The PDK used here is IHP SG13G2 with a modified .lib file: the timing, capacitance and power values were changed, while the .lef, .gds and wire RC files are unchanged. All results below are for the modified .lib, and differ from what the original PDK gives.

[src/rtl/phy_pkg.sv]
// Shared PHY constants and types for the serial lane: symbol width, COM symbol,
// and the receive aligner state encoding (also reused by the TX side).
package phy_pkg;

  localparam int WIDTH = 8;
  localparam logic [WIDTH-1:0] COM_SYMBOL = 8'hBC;
  localparam int COM_COUNT_DEFAULT = 4;

  typedef enum logic [1:0] {
    SEARCH  = 2'd0,
    LOCKING = 2'd1,
    ACTIVE  = 2'd2
  } rx_state_e;

  typedef logic [2:0] bit_cnt_t;

  localparam bit_cnt_t BIT_CNT_LAST = 3'd7;

endpackage

[src/rtl/serial_parallel_rx_if.sv]
// Serial lane in, parallel byte stream out; slave side is the receiver,
// master side is whoever feeds the lane and consumes the bytes.
interface serial_parallel_rx_if #(
  parameter int WIDTH = phy_pkg::WIDTH
);

  logic             data_in;
  logic [WIDTH-1:0] data_out;
  logic             data_valid;
  logic             idle_byte;
  logic             valido;

  modport master (
    output data_in,
    input  data_out,
    input  data_valid,
    input  idle_byte,
    input  valido
  );

  modport slave (
    input  data_in,
    output data_out,
    output data_valid,
    output idle_byte,
    output valido
  );

endinterface

[src/rtl/com_aligner.sv]
// Byte-boundary aligner: hunts for COM bit by bit, confirms COM_COUNT aligned
// COMs, then stays ACTIVE until reset. Provides the byte boundary strobe.
module com_aligner
  import phy_pkg::*;
#(
  parameter int COM_COUNT = COM_COUNT_DEFAULT
) (
  input  logic clk32f,
  input  logic reset,
  input  logic com_match_i,
  output logic boundary_o,
  output logic active_o
);

  localparam int CW = (COM_COUNT < 2) ? 1 : $clog2(COM_COUNT + 1);

  if (COM_COUNT < 1) begin : g_bad_count
    $error("com_aligner: COM_COUNT must be >= 1");
  end

  rx_state_e       state_q, state_d;
  bit_cnt_t        bit_cnt_q, bit_cnt_d;
  logic [CW-1:0]   com_cnt_q, com_cnt_d;
  logic [CW-1:0]   com_cnt_inc;
  logic            boundary;

  assign boundary = (bit_cnt_q == BIT_CNT_LAST);

  always_ff @(posedge clk32f) begin
    if (reset) begin
      state_q   <= SEARCH;
      bit_cnt_q <= '0;
      com_cnt_q <= '0;
    end else begin
      state_q   <= state_d;
      bit_cnt_q <= bit_cnt_d;
      com_cnt_q <= com_cnt_d;
    end
  end

  always_comb begin
    state_d     = state_q;
    bit_cnt_d   = bit_cnt_q + 3'd1;
    com_cnt_d   = com_cnt_q;
    com_cnt_inc = com_cnt_q + CW'(1);

    unique case (state_q)
      SEARCH: begin
        // Forcing bit_cnt to 0 here makes the next boundary land 8 bits later.
        if (com_match_i) begin
          bit_cnt_d = '0;
          com_cnt_d = CW'(1);
          state_d   = (COM_COUNT == 1) ? ACTIVE : LOCKING;
        end
      end
      LOCKING: begin
        if (boundary) begin
          if (com_match_i) begin
            com_cnt_d = com_cnt_inc;
            if (com_cnt_inc == CW'(COM_COUNT)) begin
              state_d = ACTIVE;
            end
          end else begin
            state_d   = SEARCH;
            com_cnt_d = '0;
          end
        end
      end
      ACTIVE: begin
        state_d = ACTIVE;
      end
      default: begin
        state_d   = SEARCH;
        com_cnt_d = '0;
      end
    endcase
  end

  assign boundary_o = boundary;
  assign active_o   = (state_q == ACTIVE);

endmodule

[src/rtl/serial_parallel_rx.sv]
// Receive serial-to-parallel converter: MSB-first shift register, COM-based
// alignment via com_aligner, registered byte/pulse outputs once the link is active.
module serial_parallel_rx #(
  parameter int               WIDTH      = phy_pkg::WIDTH,
  parameter logic [WIDTH-1:0] COM_SYMBOL = WIDTH'(phy_pkg::COM_SYMBOL),
  parameter int               COM_COUNT  = phy_pkg::COM_COUNT_DEFAULT
) (
  input  logic                clk32f,
  input  logic                reset,
  serial_parallel_rx_if.slave rx
);

  // The oldest bit is shifted out when nxt is formed, so only WIDTH-1 bits are kept.
  logic [WIDTH-2:0] shift_q, shift_d;
  logic [WIDTH-1:0] nxt;
  logic             com_match;
  logic             boundary;
  logic             active;

  logic [WIDTH-1:0] data_out_q, data_out_d;
  logic             data_valid_q, data_valid_d;
  logic             idle_byte_q, idle_byte_d;

  assign nxt       = {shift_q, rx.data_in};
  assign shift_d   = nxt[WIDTH-2:0];
  assign com_match = (nxt == COM_SYMBOL);

  com_aligner #(
    .COM_COUNT (COM_COUNT)
  ) u_aligner (
    .clk32f      (clk32f),
    .reset       (reset),
    .com_match_i (com_match),
    .boundary_o  (boundary),
    .active_o    (active)
  );

  always_comb begin
    data_out_d   = data_out_q;
    data_valid_d = 1'b0;
    idle_byte_d  = 1'b0;
    if (active && boundary) begin
      data_out_d   = nxt;
      data_valid_d = !com_match;
      idle_byte_d  = com_match;
    end
  end

  always_ff @(posedge clk32f) begin
    if (reset) begin
      shift_q      <= '0;
      data_out_q   <= '0;
      data_valid_q <= 1'b0;
      idle_byte_q  <= 1'b0;
    end else begin
      shift_q      <= shift_d;
      data_out_q   <= data_out_d;
      data_valid_q <= data_valid_d;
      idle_byte_q  <= idle_byte_d;
    end
  end

  assign rx.data_out   = data_out_q;
  assign rx.data_valid = data_valid_q;
  assign rx.idle_byte  = idle_byte_q;
  assign rx.valido     = active;

endmodule
[src/flat_wrapper.sv]
// flat-port wrapper written by rule: the top's interface ports become plain ports
module serial_parallel_rx_flat 
#(
  parameter int               WIDTH      = phy_pkg::WIDTH,
  parameter logic [WIDTH-1:0] COM_SYMBOL = WIDTH'(phy_pkg::COM_SYMBOL),
  parameter int               COM_COUNT  = phy_pkg::COM_COUNT_DEFAULT
)
  (clk32f, reset, rx_data_in, rx_data_out, rx_data_valid, rx_idle_byte, rx_valido);
  serial_parallel_rx_if #(.WIDTH(WIDTH)) rx_i ();
  input  logic clk32f;
  input  logic reset;
  input wire logic [$bits(rx_i.data_in)-1:0] rx_data_in;
  output wire logic [$bits(rx_i.data_out)-1:0] rx_data_out;
  output wire logic [$bits(rx_i.data_valid)-1:0] rx_data_valid;
  output wire logic [$bits(rx_i.idle_byte)-1:0] rx_idle_byte;
  output wire logic [$bits(rx_i.valido)-1:0] rx_valido;
  assign rx_i.data_in = rx_data_in;
  assign rx_data_out = rx_i.data_out;
  assign rx_data_valid = rx_i.data_valid;
  assign rx_idle_byte = rx_i.idle_byte;
  assign rx_valido = rx_i.valido;
  serial_parallel_rx #(.WIDTH(WIDTH), .COM_SYMBOL(COM_SYMBOL), .COM_COUNT(COM_COUNT)) u_core (.clk32f(clk32f), .reset(reset), .rx(rx_i));
endmodule
[config.mk]
export PLATFORM = ihp-sg13g2
export DESIGN_NAME = serial_parallel_rx_flat
export DESIGN_NICKNAME = d
export VERILOG_FILES = /design/src/rtl/phy_pkg.sv /design/src/rtl/serial_parallel_rx_if.sv /design/src/rtl/com_aligner.sv /design/src/rtl/serial_parallel_rx.sv /design/src/flat_wrapper.sv
export SDC_FILE = /design/constraint.sdc
export NUM_CORES = 1
export LEC_CHECK = 0
export ABC_AREA = 1
export BUFFER_PORTS_ARGS = -buffer_cell sg13g2_buf_2
export CAP_MARGIN = 20
export CORE_UTILIZATION = 35
export CTS_CLUSTER_SIZE = 8
export DETAILED_ROUTE_END_ITERATION = 6
export GPL_ROUTABILITY_DRIVEN = 0
export LIB_FILES = /design/modified/sg13g2_stdcell_typ_1p20V_25C.lib
export PLACE_DENSITY = 0.58
export SLEW_MARGIN = 15
export SYNTH_ARGS = -nofsm -noshare
export SYNTH_HDL_FRONTEND = slang
export SYNTH_SLANG_ARGS = --single-unit
[constraint.sdc]
create_clock -name clk32f -period 1.2 [get_ports clk32f]
set_input_delay 0.12 -clock clk32f [delete_from_list [all_inputs] [get_ports clk32f]]
set_output_delay 0.12 -clock clk32f [all_outputs]
set_load 0.05 [all_outputs]
[ihp-sg13g2_excerpts/config.mk]
# Some lines of ihp-sg13g2/config.mk
# The design's config.mk overrides what is set with ?=.
export DONT_USE_CELLS += \
sg13g2_lgcp_1 \
sg13g2_sighold \
sg13g2_slgcp_1 \
sg13g2_dfrbp_2
export IO_PLACER_V ?= Metal2
export IO_PLACER_H ?= Metal3
export MIN_ROUTING_LAYER    ?= Metal2
export MAX_ROUTING_LAYER    ?= Metal5
[ihp-sg13g2_excerpts/tech.lef]
# Some lines of ihp-sg13g2/lef/sg13g2_tech.lef
LAYER Metal2
  TYPE ROUTING ;
  DIRECTION VERTICAL ;
  PITCH 0.48 ;
  WIDTH 0.20 ;
END Metal2
LAYER Metal3
  TYPE ROUTING ;
  DIRECTION HORIZONTAL ;
  PITCH 0.42 ;
  WIDTH 0.20 ;
END Metal3
LAYER Metal4
  TYPE ROUTING ;
  DIRECTION VERTICAL ;
  PITCH 0.48 ;
  WIDTH 0.20 ;
END Metal4
LAYER Metal5
  TYPE ROUTING ;
  DIRECTION HORIZONTAL ;
  PITCH 0.42 ;
  WIDTH 0.20 ;
END Metal5
# Some lines of ihp-sg13g2/lef/sg13g2_stdcell.lef
SITE CoreSite
  CLASS CORE ;
  SIZE 0.48 BY 3.78 ;
END CoreSite
[ihp-sg13g2_excerpts/setRC.tcl]
# Some lines of ihp-sg13g2/setRC.tcl
# Resistance in kohm and capacitance in pF, per um of wire. Final timing uses extracted values instead.
set_layer_rc -layer Metal2 -resistance 2.53519E-03 -capacitance 1.69121E-04
set_layer_rc -layer Metal3 -resistance 1.54329E-03 -capacitance 1.82832E-04
set_layer_rc -layer Metal4 -resistance 6.31424E-04 -capacitance 1.66454E-04
set_layer_rc -layer Metal5 -resistance 6.84051E-04 -capacitance 8.57431E-05
set_wire_rc -signal -resistance 2.07259E-03 -capacitance 1.73072E-04
set_wire_rc -clock -resistance 2.48603E-03 -capacitance 1.44812E-04
[ihp-sg13g2_excerpts/modified/cells.lib]
/* Modified .lib (not the original IHP SG13G2 values) */
/* An excerpt, not the whole library; the values are the modified ones that the flow read. Cells:
   for some kinds of gate, the type with the most total area after synthesis. It also covers part of
   the worst setup path after layout. Delay tables are given for some arcs of that path, cut to the
   rows and columns near its slews and loads. Further tables are examples, with their first few
   index points only. Other cells, attributes and tables are omitted. */
/* /design/modified/sg13g2_stdcell_typ_1p20V_25C.lib (modified) */
library (sg13g2_stdcell_typ_1p20V_25C) {
  delay_model : table_lookup;
  capacitive_load_unit (1,pf);
  leakage_power_unit : "1pW";
  time_unit : "1ns";
  voltage_unit : "1V";
  input_threshold_pct_fall : 50;
  input_threshold_pct_rise : 50;
  nom_voltage : 1.2;
  output_threshold_pct_fall : 50;
  output_threshold_pct_rise : 50;
  slew_lower_threshold_pct_fall : 20;
  slew_lower_threshold_pct_rise : 20;
  slew_upper_threshold_pct_fall : 80;
  slew_upper_threshold_pct_rise : 80;
  power_lut_template (POWER_7x7ds1) {
    variable_1 : input_transition_time;
    variable_2 : total_output_net_capacitance;
  }
  lu_table_template (TIMING_DELAY_7x7ds1) {
    variable_1 : input_net_transition;
    variable_2 : total_output_net_capacitance;
  }
  power_lut_template (passive_POWER_7x1ds1) {
    variable_1 : input_transition_time;
  }
  cell (sg13g2_a21oi_1) {
    area : 9.072;
    cell_leakage_power : 119.056;
    pin (Y) {
      direction : "output";
      function : "!((A1*A2)+B1)";
      timing () {
        related_pin : "A1";
        timing_sense : negative_unate;
        timing_type : combinational;
        cell_rise (TIMING_DELAY_7x7ds1) {
          index_1 ("0.0186, 0.0966");
          index_2 ("0.001, 0.0234");
          values ( \
            "0.0455029, 0.173342", \
            "0.0704684, 0.204827" \
          );
        }
      }
    }
    pin (A1) {
      direction : "input";
      capacitance : 0.0036167;
      rise_capacitance : 0.0035831;
      fall_capacitance : 0.0036503;
    }
    pin (A2) {
      direction : "input";
      capacitance : 0.00365939;
      rise_capacitance : 0.00371498;
      fall_capacitance : 0.00360379;
    }
    pin (B1) {
      direction : "input";
      capacitance : 0.00345395;
      rise_capacitance : 0.00353856;
      fall_capacitance : 0.00336935;
    }
  }
  cell (sg13g2_buf_4) {
    area : 14.5152;
    cell_leakage_power : 303.619;
    pin (X) {
      direction : "output";
      function : "A";
      timing () {
        related_pin : "A";
        timing_sense : positive_unate;
        timing_type : combinational;
        cell_rise (TIMING_DELAY_7x7ds1) {
          index_1 ("0.0186, 0.0966");
          index_2 ("0.001, 0.0936");
          values ( \
            "0.0744058, 0.153796", \
            "0.11819, 0.198822" \
          );
        }
      }
    }
    pin (A) {
      direction : "input";
      capacitance : 0.00462769;
      rise_capacitance : 0.004824;
      fall_capacitance : 0.00443139;
    }
  }
  cell (sg13g2_dfrbpq_1) {
    area : 48.9888;
    cell_leakage_power : 571.778;
    pin (Q) {
      direction : "output";
      function : "IQ";
      timing () {
        related_pin : "CLK";
        timing_sense : non_unate;
        timing_type : rising_edge;
        cell_rise (TIMING_DELAY_7x7ds1) {
          index_1 ("0.0186, 0.0966, 0.174");
          index_2 ("0.001, 0.0234");
          values ( \
            "0.165691, 0.234849", \
            "0.205516, 0.275284", \
            "0.232725, 0.302365" \
          );
        }
      }
    }
    pin (CLK) {
      direction : "input";
      capacitance : 0.00335131;
      rise_capacitance : 0.00359291;
      fall_capacitance : 0.00306944;
      internal_power () {
        rise_power (passive_POWER_7x1ds1) {
          index_1 ("0.0186, 0.0966");
          values ( \
            "0.00751182, 0.00724914" \
          );
        }
      }
    }
    pin (D) {
      direction : "input";
      capacitance : 0.00171774;
      rise_capacitance : 0.00170553;
      fall_capacitance : 0.00172996;
    }
    pin (RESET_B) {
      direction : "input";
      capacitance : 0.00615486;
      rise_capacitance : 0.00616687;
      fall_capacitance : 0.00614484;
    }
    ff (IQ,IQN) {
      clear : "RESET_B'";
      clocked_on : "CLK";
      next_state : "D";
    }
  }
  cell (sg13g2_inv_1) {
    area : 5.4432;
    cell_leakage_power : 69.9336;
    pin (Y) {
      direction : "output";
      function : "!(A)";
      timing () {
        related_pin : "A";
        timing_sense : negative_unate;
        timing_type : combinational;
        cell_rise (TIMING_DELAY_7x7ds1) {
          index_1 ("0.0186, 0.0966, 0.174");
          index_2 ("0.001, 0.0234, 0.039");
          values ( \
            "0.0203591, 0.0840479, 0.126856", \
            "0.0394351, 0.126105, 0.170619", \
            "0.0489647, 0.15942, 0.209125" \
          );
        }
      }
      internal_power () {
        related_pin : "A";
        rise_power (POWER_7x7ds1) {
          index_1 ("0.0186, 0.0966, 0.174");
          index_2 ("0.001, 0.0234");
          values ( \
            "0.00126025, 0.0016206", \
            "0.00125987, 0.00142001", \
            "0.00141216, 0.00137377" \
          );
        }
      }
    }
    pin (A) {
      direction : "input";
      capacitance : 0.00341227;
      rise_capacitance : 0.00347385;
      fall_capacitance : 0.00335069;
    }
  }
  cell (sg13g2_nand2_1) {
    area : 7.2576;
    cell_leakage_power : 86.1203;
    pin (Y) {
      direction : "output";
      function : "!(A*B)";
      timing () {
        related_pin : "A";
        timing_sense : negative_unate;
        timing_type : combinational;
        cell_rise (TIMING_DELAY_7x7ds1) {
          index_1 ("0.0186, 0.0966, 0.174");
          index_2 ("0.001, 0.0234");
          values ( \
            "0.0258985, 0.0990207", \
            "0.0498244, 0.147645", \
            "0.0617644, 0.186171" \
          );
        }
      }
    }
    pin (A) {
      direction : "input";
      capacitance : 0.0024819;
      rise_capacitance : 0.00251777;
      fall_capacitance : 0.00244603;
    }
    pin (B) {
      direction : "input";
      capacitance : 0.00256118;
      rise_capacitance : 0.00266259;
      fall_capacitance : 0.00245977;
    }
  }
  cell (sg13g2_nand2_2) {
    area : 10.8864;
    pin (Y) {
      direction : "output";
      function : "!(A*B)";
      timing () {
        related_pin : "B";
        timing_sense : negative_unate;
        timing_type : combinational;
        cell_fall (TIMING_DELAY_7x7ds1) {
          index_1 ("0.0186, 0.0966, 0.174");
          index_2 ("0.001, 0.0468");
          values ( \
            "0.0382354, 0.151831", \
            "0.0653853, 0.193974", \
            "0.080628, 0.229941" \
          );
        }
      }
    }
    pin (A) {
      direction : "input";
      capacitance : 0.00480879;
      rise_capacitance : 0.00488843;
      fall_capacitance : 0.00472917;
    }
    pin (B) {
      direction : "input";
      capacitance : 0.00491329;
      rise_capacitance : 0.00511899;
      fall_capacitance : 0.0047076;
    }
  }
  cell (sg13g2_nand3_1) {
    area : 9.072;
    pin (Y) {
      direction : "output";
      function : "!(A*B*C)";
      timing () {
        related_pin : "A";
        timing_sense : negative_unate;
        timing_type : combinational;
        cell_fall (TIMING_DELAY_7x7ds1) {
          index_1 ("0.0186, 0.0966");
          index_2 ("0.001, 0.0234");
          values ( \
            "0.0500797, 0.205477", \
            "0.0791395, 0.247472" \
          );
        }
      }
    }
    pin (A) {
      direction : "input";
      capacitance : 0.0024766;
      rise_capacitance : 0.00250754;
      fall_capacitance : 0.00244567;
    }
    pin (B) {
      direction : "input";
      capacitance : 0.00258816;
      rise_capacitance : 0.00267882;
      fall_capacitance : 0.0024975;
    }
    pin (C) {
      direction : "input";
      capacitance : 0.00256209;
      rise_capacitance : 0.00266621;
      fall_capacitance : 0.00245796;
    }
  }
  cell (sg13g2_nor2_1) {
    area : 7.2576;
    cell_leakage_power : 47.2664;
    pin (Y) {
      direction : "output";
      function : "!(A+B)";
      internal_power () {
        related_pin : "B";
        rise_power (POWER_7x7ds1) {
          index_1 ("0.0186, 0.0966");
          index_2 ("0.001, 0.0234, 0.039");
          values ( \
            "0.00161027, 0.00191146, 0.00191327", \
            "0.00155014, 0.00172886, 0.00175447" \
          );
        }
      }
    }
    pin (A) {
      direction : "input";
      capacitance : 0.00279743;
      rise_capacitance : 0.00277121;
      fall_capacitance : 0.00282365;
    }
    pin (B) {
      direction : "input";
      capacitance : 0.00268554;
      rise_capacitance : 0.00275335;
      fall_capacitance : 0.00261771;
    }
  }
  cell (sg13g2_nor2_2) {
    area : 10.8864;
    pin (Y) {
      direction : "output";
      function : "!(A+B)";
      timing () {
        related_pin : "A";
        timing_sense : negative_unate;
        timing_type : combinational;
        cell_rise (TIMING_DELAY_7x7ds1) {
          index_1 ("0.0186, 0.0966, 0.174");
          index_2 ("0.001, 0.0234");
          values ( \
            "0.0453038, 0.122133", \
            "0.0721373, 0.157433", \
            "0.085779, 0.184839" \
          );
        }
      }
    }
    pin (A) {
      direction : "input";
      capacitance : 0.00533905;
      rise_capacitance : 0.00529699;
      fall_capacitance : 0.00538112;
    }
    pin (B) {
      direction : "input";
      capacitance : 0.00515597;
      rise_capacitance : 0.00529103;
      fall_capacitance : 0.00502091;
    }
  }
  cell (sg13g2_o21ai_1) {
    area : 9.072;
    cell_leakage_power : 83.5824;
    pin (Y) {
      direction : "output";
      function : "!((A1+A2)*B1)";
      timing () {
        related_pin : "A1";
        timing_sense : negative_unate;
        timing_type : combinational;
        cell_rise (TIMING_DELAY_7x7ds1) {
          index_1 ("0.0186, 0.0966");
          index_2 ("0.001, 0.0234, 0.039");
          values ( \
            "0.0935781, 0.313078, 0.463378", \
            "0.133488, 0.358445, 0.509141" \
          );
        }
      }
    }
    pin (A1) {
      direction : "input";
      capacitance : 0.00300068;
      rise_capacitance : 0.00308312;
      fall_capacitance : 0.00291824;
    }
    pin (A2) {
      direction : "input";
      capacitance : 0.00297313;
      rise_capacitance : 0.00313951;
      fall_capacitance : 0.00280676;
    }
    pin (B1) {
      direction : "input";
      capacitance : 0.00285657;
      rise_capacitance : 0.00293666;
      fall_capacitance : 0.00277648;
    }
  }
  cell (sg13g2_tiehi) {
    area : 7.2576;
    cell_leakage_power : 34.8397;
    pin (L_HI) {
      direction : "output";
      function : "1";
    }
  }
  cell (sg13g2_xor2_1) {
    area : 14.5152;
    cell_leakage_power : 216.236;
    pin (X) {
      direction : "output";
      function : "(A^B)";
      timing () {
        related_pin : "A";
        timing_sense : non_unate;
        timing_type : combinational;
        cell_rise (TIMING_DELAY_7x7ds1) {
          index_1 ("0.0186, 0.0966, 0.174");
          index_2 ("0.001, 0.0234, 0.039");
          values ( \
            "0.0651861, 0.21164, 0.311947", \
            "0.096947, 0.248381, 0.349014", \
            "0.116384, 0.279309, 0.380784" \
          );
        }
      }
    }
    pin (A) {
      direction : "input";
      capacitance : 0.00476857;
      rise_capacitance : 0.00482533;
      fall_capacitance : 0.00471181;
    }
    pin (B) {
      direction : "input";
      capacitance : 0.00426256;
      rise_capacitance : 0.00432992;
      fall_capacitance : 0.00419519;
    }
  }
}
The following results are with the modified .lib, not the original.
=== Use of the excerpt's cells after synthesis ===
{| class="wikitable"
|+ Instances and area
! library cell !! count !! area (µm²)
|-
| dfrbpq_1 || 25 || 1,224.7
|-
| nor2_1 || 18 || 130.6
|-
| inv_1 || 19 || 103.4
|-
| a21oi_1 || 11 || 99.8
|-
| nand2_1 || 13 || 94.3
|-
| nand2_2 || 7 || 76.2
|-
| o21ai_1 || 8 || 72.6
|-
| nand3_1 || 6 || 54.4
|-
| nor2_2 || 3 || 32.7
|-
| buf_4 || 2 || 29.0
|-
| xor2_1 || 1 || 14.5
|-
| tiehi || 1 || 7.3
|-
| other types (7) || 19 || 186.9
|-
| total || 133 || 2,126.5
|}

=== Cell delays on the worst setup path of the routed design ===
With extracted wires. A load is pins plus wire; the timer also models wire resistance, so a delay can differ from the table's value at that load.

* Path type: reg2reg
* Clock arrival at the launching flip-flop: 0.2105 ns

{| class="wikitable"
|+ Arcs
! library cell !! arc !! edges !! input wire delay (ns) !! input slew (ns) !! output load (pF) !! cell delay (ns)
|-
| dfrbpq_1 || CLK->Q || rise->rise || 0.0000 || 0.0566 || 0.0151 || 0.2288
|-
| nand2_2 || B->Y || rise->fall || 0.0002 || 0.0739 || 0.0155 || 0.0968
|-
| nor2_2 || A->Y || fall->rise || 0.0001 || 0.0739 || 0.0065 || 0.0846
|-
| nand2_2 || B->Y || rise->fall || 0.0000 || 0.0556 || 0.0151 || 0.0883
|-
| nand2_2 || A->Y || fall->rise || 0.0001 || 0.0691 || 0.0072 || 0.0496
|-
| nand3_1 || A->Y || rise->fall || 0.0000 || 0.0477 || 0.0153 || 0.1632
|-
| nand2_1 || A->Y || fall->rise || 0.0001 || 0.1673 || 0.0038 || 0.0762
|-
| nand2_1 || A->Y || rise->fall || 0.0000 || 0.0599 || 0.0045 || 0.0664
|-
| nor2b_1 || A->Y || fall->rise || 0.0000 || 0.0497 || 0.0027 || 0.0631
|}

* Arrival time: 1.1281 ns
* Data required time: 1.2782 ns
* Setup slack: 0.1502 ns

The following results are with the modified .lib, not the original.
==> reports/results.ini <==
[final_layout]
drive_above_1_share_pct = 19.8
fillers = 365
finalNetCount = 184
n_antenna_cell = 0
areaGrowthSynthToFinish_pct = 18.9
post-route-cell-area_um2 = 2530

[route]
vias = 853
wl_per_cell_um = 16.9
viasPerCell = 4.69
drc = 0
wl_metal3_um = 1270
drt-initial-drc-count = 61
ant_nets = 0
dr_wl_metal4_um = 10
wl_metal2_um = 1790
wl_um = 3070
drtPass1Iterations = 4

[setup_path]
path_common_cell = nand2_2
critPathMaxFanout = 4
worstSetupPathType = reg2reg
critPathBufInv = 0
cp_cell_sequence = nand2_2 > nor2_2 > nand2_2 > nand2_2 > nand3_1 > nand2_1 > nand2_1 > nor2b_1
cp_top_family = simple AND/OR/NAND/NOR gates
crit_slowest_cell = dfrbpq_1
worstSetupStartpointType = flip-flop
arrival_ns = 1.13
critPathCaptureType = flip-flop
required_ns = 1.28
cp_slowest_stage_delay_ns = 0.23

[timing]
max_freq_ghz = 0.953
max-slew-margin-rel_pct = 91.4
grt_setup_unrepaired = false
period_share_pct = 87.5
hold_violations = 0
setup_viol = 0
timing.final.ws_setup_ns = 0.150
drv_fanout = 0
setup_tns_ns = 0
min_period_ns = 1.05
finClkSkew_ns = 0.00629
worst_pin_slew_ns = 0.216
maxSlewViolCount = 0

[yosys]
netlist_instances = 133
synth_cell_types = 19
synth_top_area_share_pct = 57.6
yosys.area.top_type = dfrbpq_1
syn-cell-area_um2 = 2130
ys_seq_elements = 25
netlist_top_cells_area = dfrbpq_1 58%, nor2_1 6.1%, inv_1 4.9%
ys_warn_count = 1
syn_avg_cell_area_um2 = 16.0
yosysSeqAreaShare_pct = 57.6

[clocking]
cts_sinks = 25
clk_latency_ns = 0.21
hold_buffers = 0
cts_tree = done
cts_max_level = 2
cts_made_buffers = 5
clockRootBuffer = buf_4
clk_pin_slew_worst_paths_ns = 0.06
clock_path_buffers = 2

[global_route]
grt_remaining_overflow = 0
grt_pass1_vias = 901
grt_pass1_wl_um = 5300
antenna_found_initial = 0
grt_max_degree = 9
grt_use_total_pct = 3.75

[floorplan]
die_h_um = 113
boundaryPins = 14
die_w_um = 113
core_um2 = 5840
rows = 20
start_util_pct = 36.4
tapCellCount = 0
dieArea_um2 = 12800

[placement]
postPlaceCellArea_um2 = 2420
dpl.hpwl_um = 2400
pre_cts_ws_ns = 0.179
portBuffers = 13

[outcome]
outcome = finished, final reports clean

[hold_path]
hold_path.class = in2reg

[pwr]
power.density_nw_per_um2 = 444
irDropWorstVdd_mv = 3.65
p_leak_uw = 0.139

[flow_run]
maxCapViolations = 0

==> where the power goes <==
group          total (µW)  switching, µW  internal (µW)
Sequential            777           6.04            771
Combinational        36.3           28.4           7.95
Clock                 309            203            105
==> state kept, by name, indices dropped and copies added, names as in the netlist <==
name                        flops
u_core.rx.data_out              8
u_core.shift_q                  7
u_core.u_aligner.bit_cnt_q      3
u_core.u_aligner.com_cnt_q      3
u_core.u_aligner.state_q        2
u_core.rx.data_valid            1
u_core.rx.idle_byte             1
==> area by class of cell <==
type	instances	area [µm²]	area share [%]
inverter	22	132	5.24
multi-input combinational	82	726	28.7
timing repair buffer	20	171	6.75
clock inverter	3	16.3	0.646
tie	25	181	7.18
sequential	25	1230	48.6
clock buffer	5	72.6	2.87
==> final timing paths <==
kind	startpoint	endpoint	slack, ns	cells past startpoint
setup / recovery	u_core.shift_q[4]$_SDFF_PP0_	u_core.u_aligner.com_cnt_q[0]$_SDFFE_PP0P_	0.15	8
hold / removal	reset	u_core.u_aligner.com_cnt_q[1]$_SDFFE_PP0P_	0.09	2
setup reg to reg	u_core.shift_q[4]$_SDFF_PP0_	u_core.u_aligner.com_cnt_q[0]$_SDFFE_PP0P_	0.15	8
hold reg to reg	u_core.u_aligner.bit_cnt_q[0]$_SDFF_PP0_	u_core.u_aligner.bit_cnt_q[0]$_SDFF_PP0_	0.31	1
==> cells in the final DEF (no fill, tap or decap), types with 3 or more instances in the layout <==
cell,Yosys,routed
tiehi,1,25
buf_1,1,6
nand3_1,6,6
a21oi_1,11,11
nor2_2,3,3
nand2_2,7,7
buf_2,0,14
nor3_1,5,5
nor2_1,18,18
nor2b_1,6,6
o21ai_1,8,8
inv_1,19,22
dfrbpq_1,25,23
buf_4,2,5
nand2_1,13,13
==> synthesized netlist by cell type (all sizes together) <==
cell type / count
dfrbpq: 25
inv: 22
nor2: 21
nand2: 20
a21oi: 11
nor2b: 8
o21ai: 8
nand3: 6
nor3: 5
buf: 3
a21o: 2
tiehi: 1
xor2: 1
==> metrics by stage <==
| stage | power, µW | hold WS [ns] | cells | util (%) |
|---|---|---|---|---|
| after CTS | 1130 | 0.0902 | 180 | 43.0 |
| after detailed placement | 825 | 0.299 | 172 | 41.4 |
| after global placement | 824 | 0.290 | 172 | 41.4 |
| final | 1120 | 0.0904 | 182 | 43.3 |
| after global routing | 1170 | 0.0931 | 182 | 43.3 |
| after floorplan | 815 | 0.186 | 157 | - |
==> metal layers <==
layer   share of wire (%)  up-vias  GRT usage (%)
Metal1                  -      507              -
Metal2                 58      342           10.0
Metal3                 41        4           5.53
Metal4               0.33        0              0
Metal5                  0        -              0
==> timing repair <==
item	CTS	global route
gates resized for setup	0	2
endpoints found under the setup margin	0	2
setup buffers	0	2
==> kinds of logic after synthesis <==
family,count (synthesis),share of synthesized area (%)
AND/OR/NAND/NOR,60,24.1
flip-flops,25,57.6
buffers and inverters,25,7.94
AO/OA/AOI/OAI,21,9.30
XOR/XNOR,1,0.683
other,1,0.341
(Power assumes the default switching activity.)
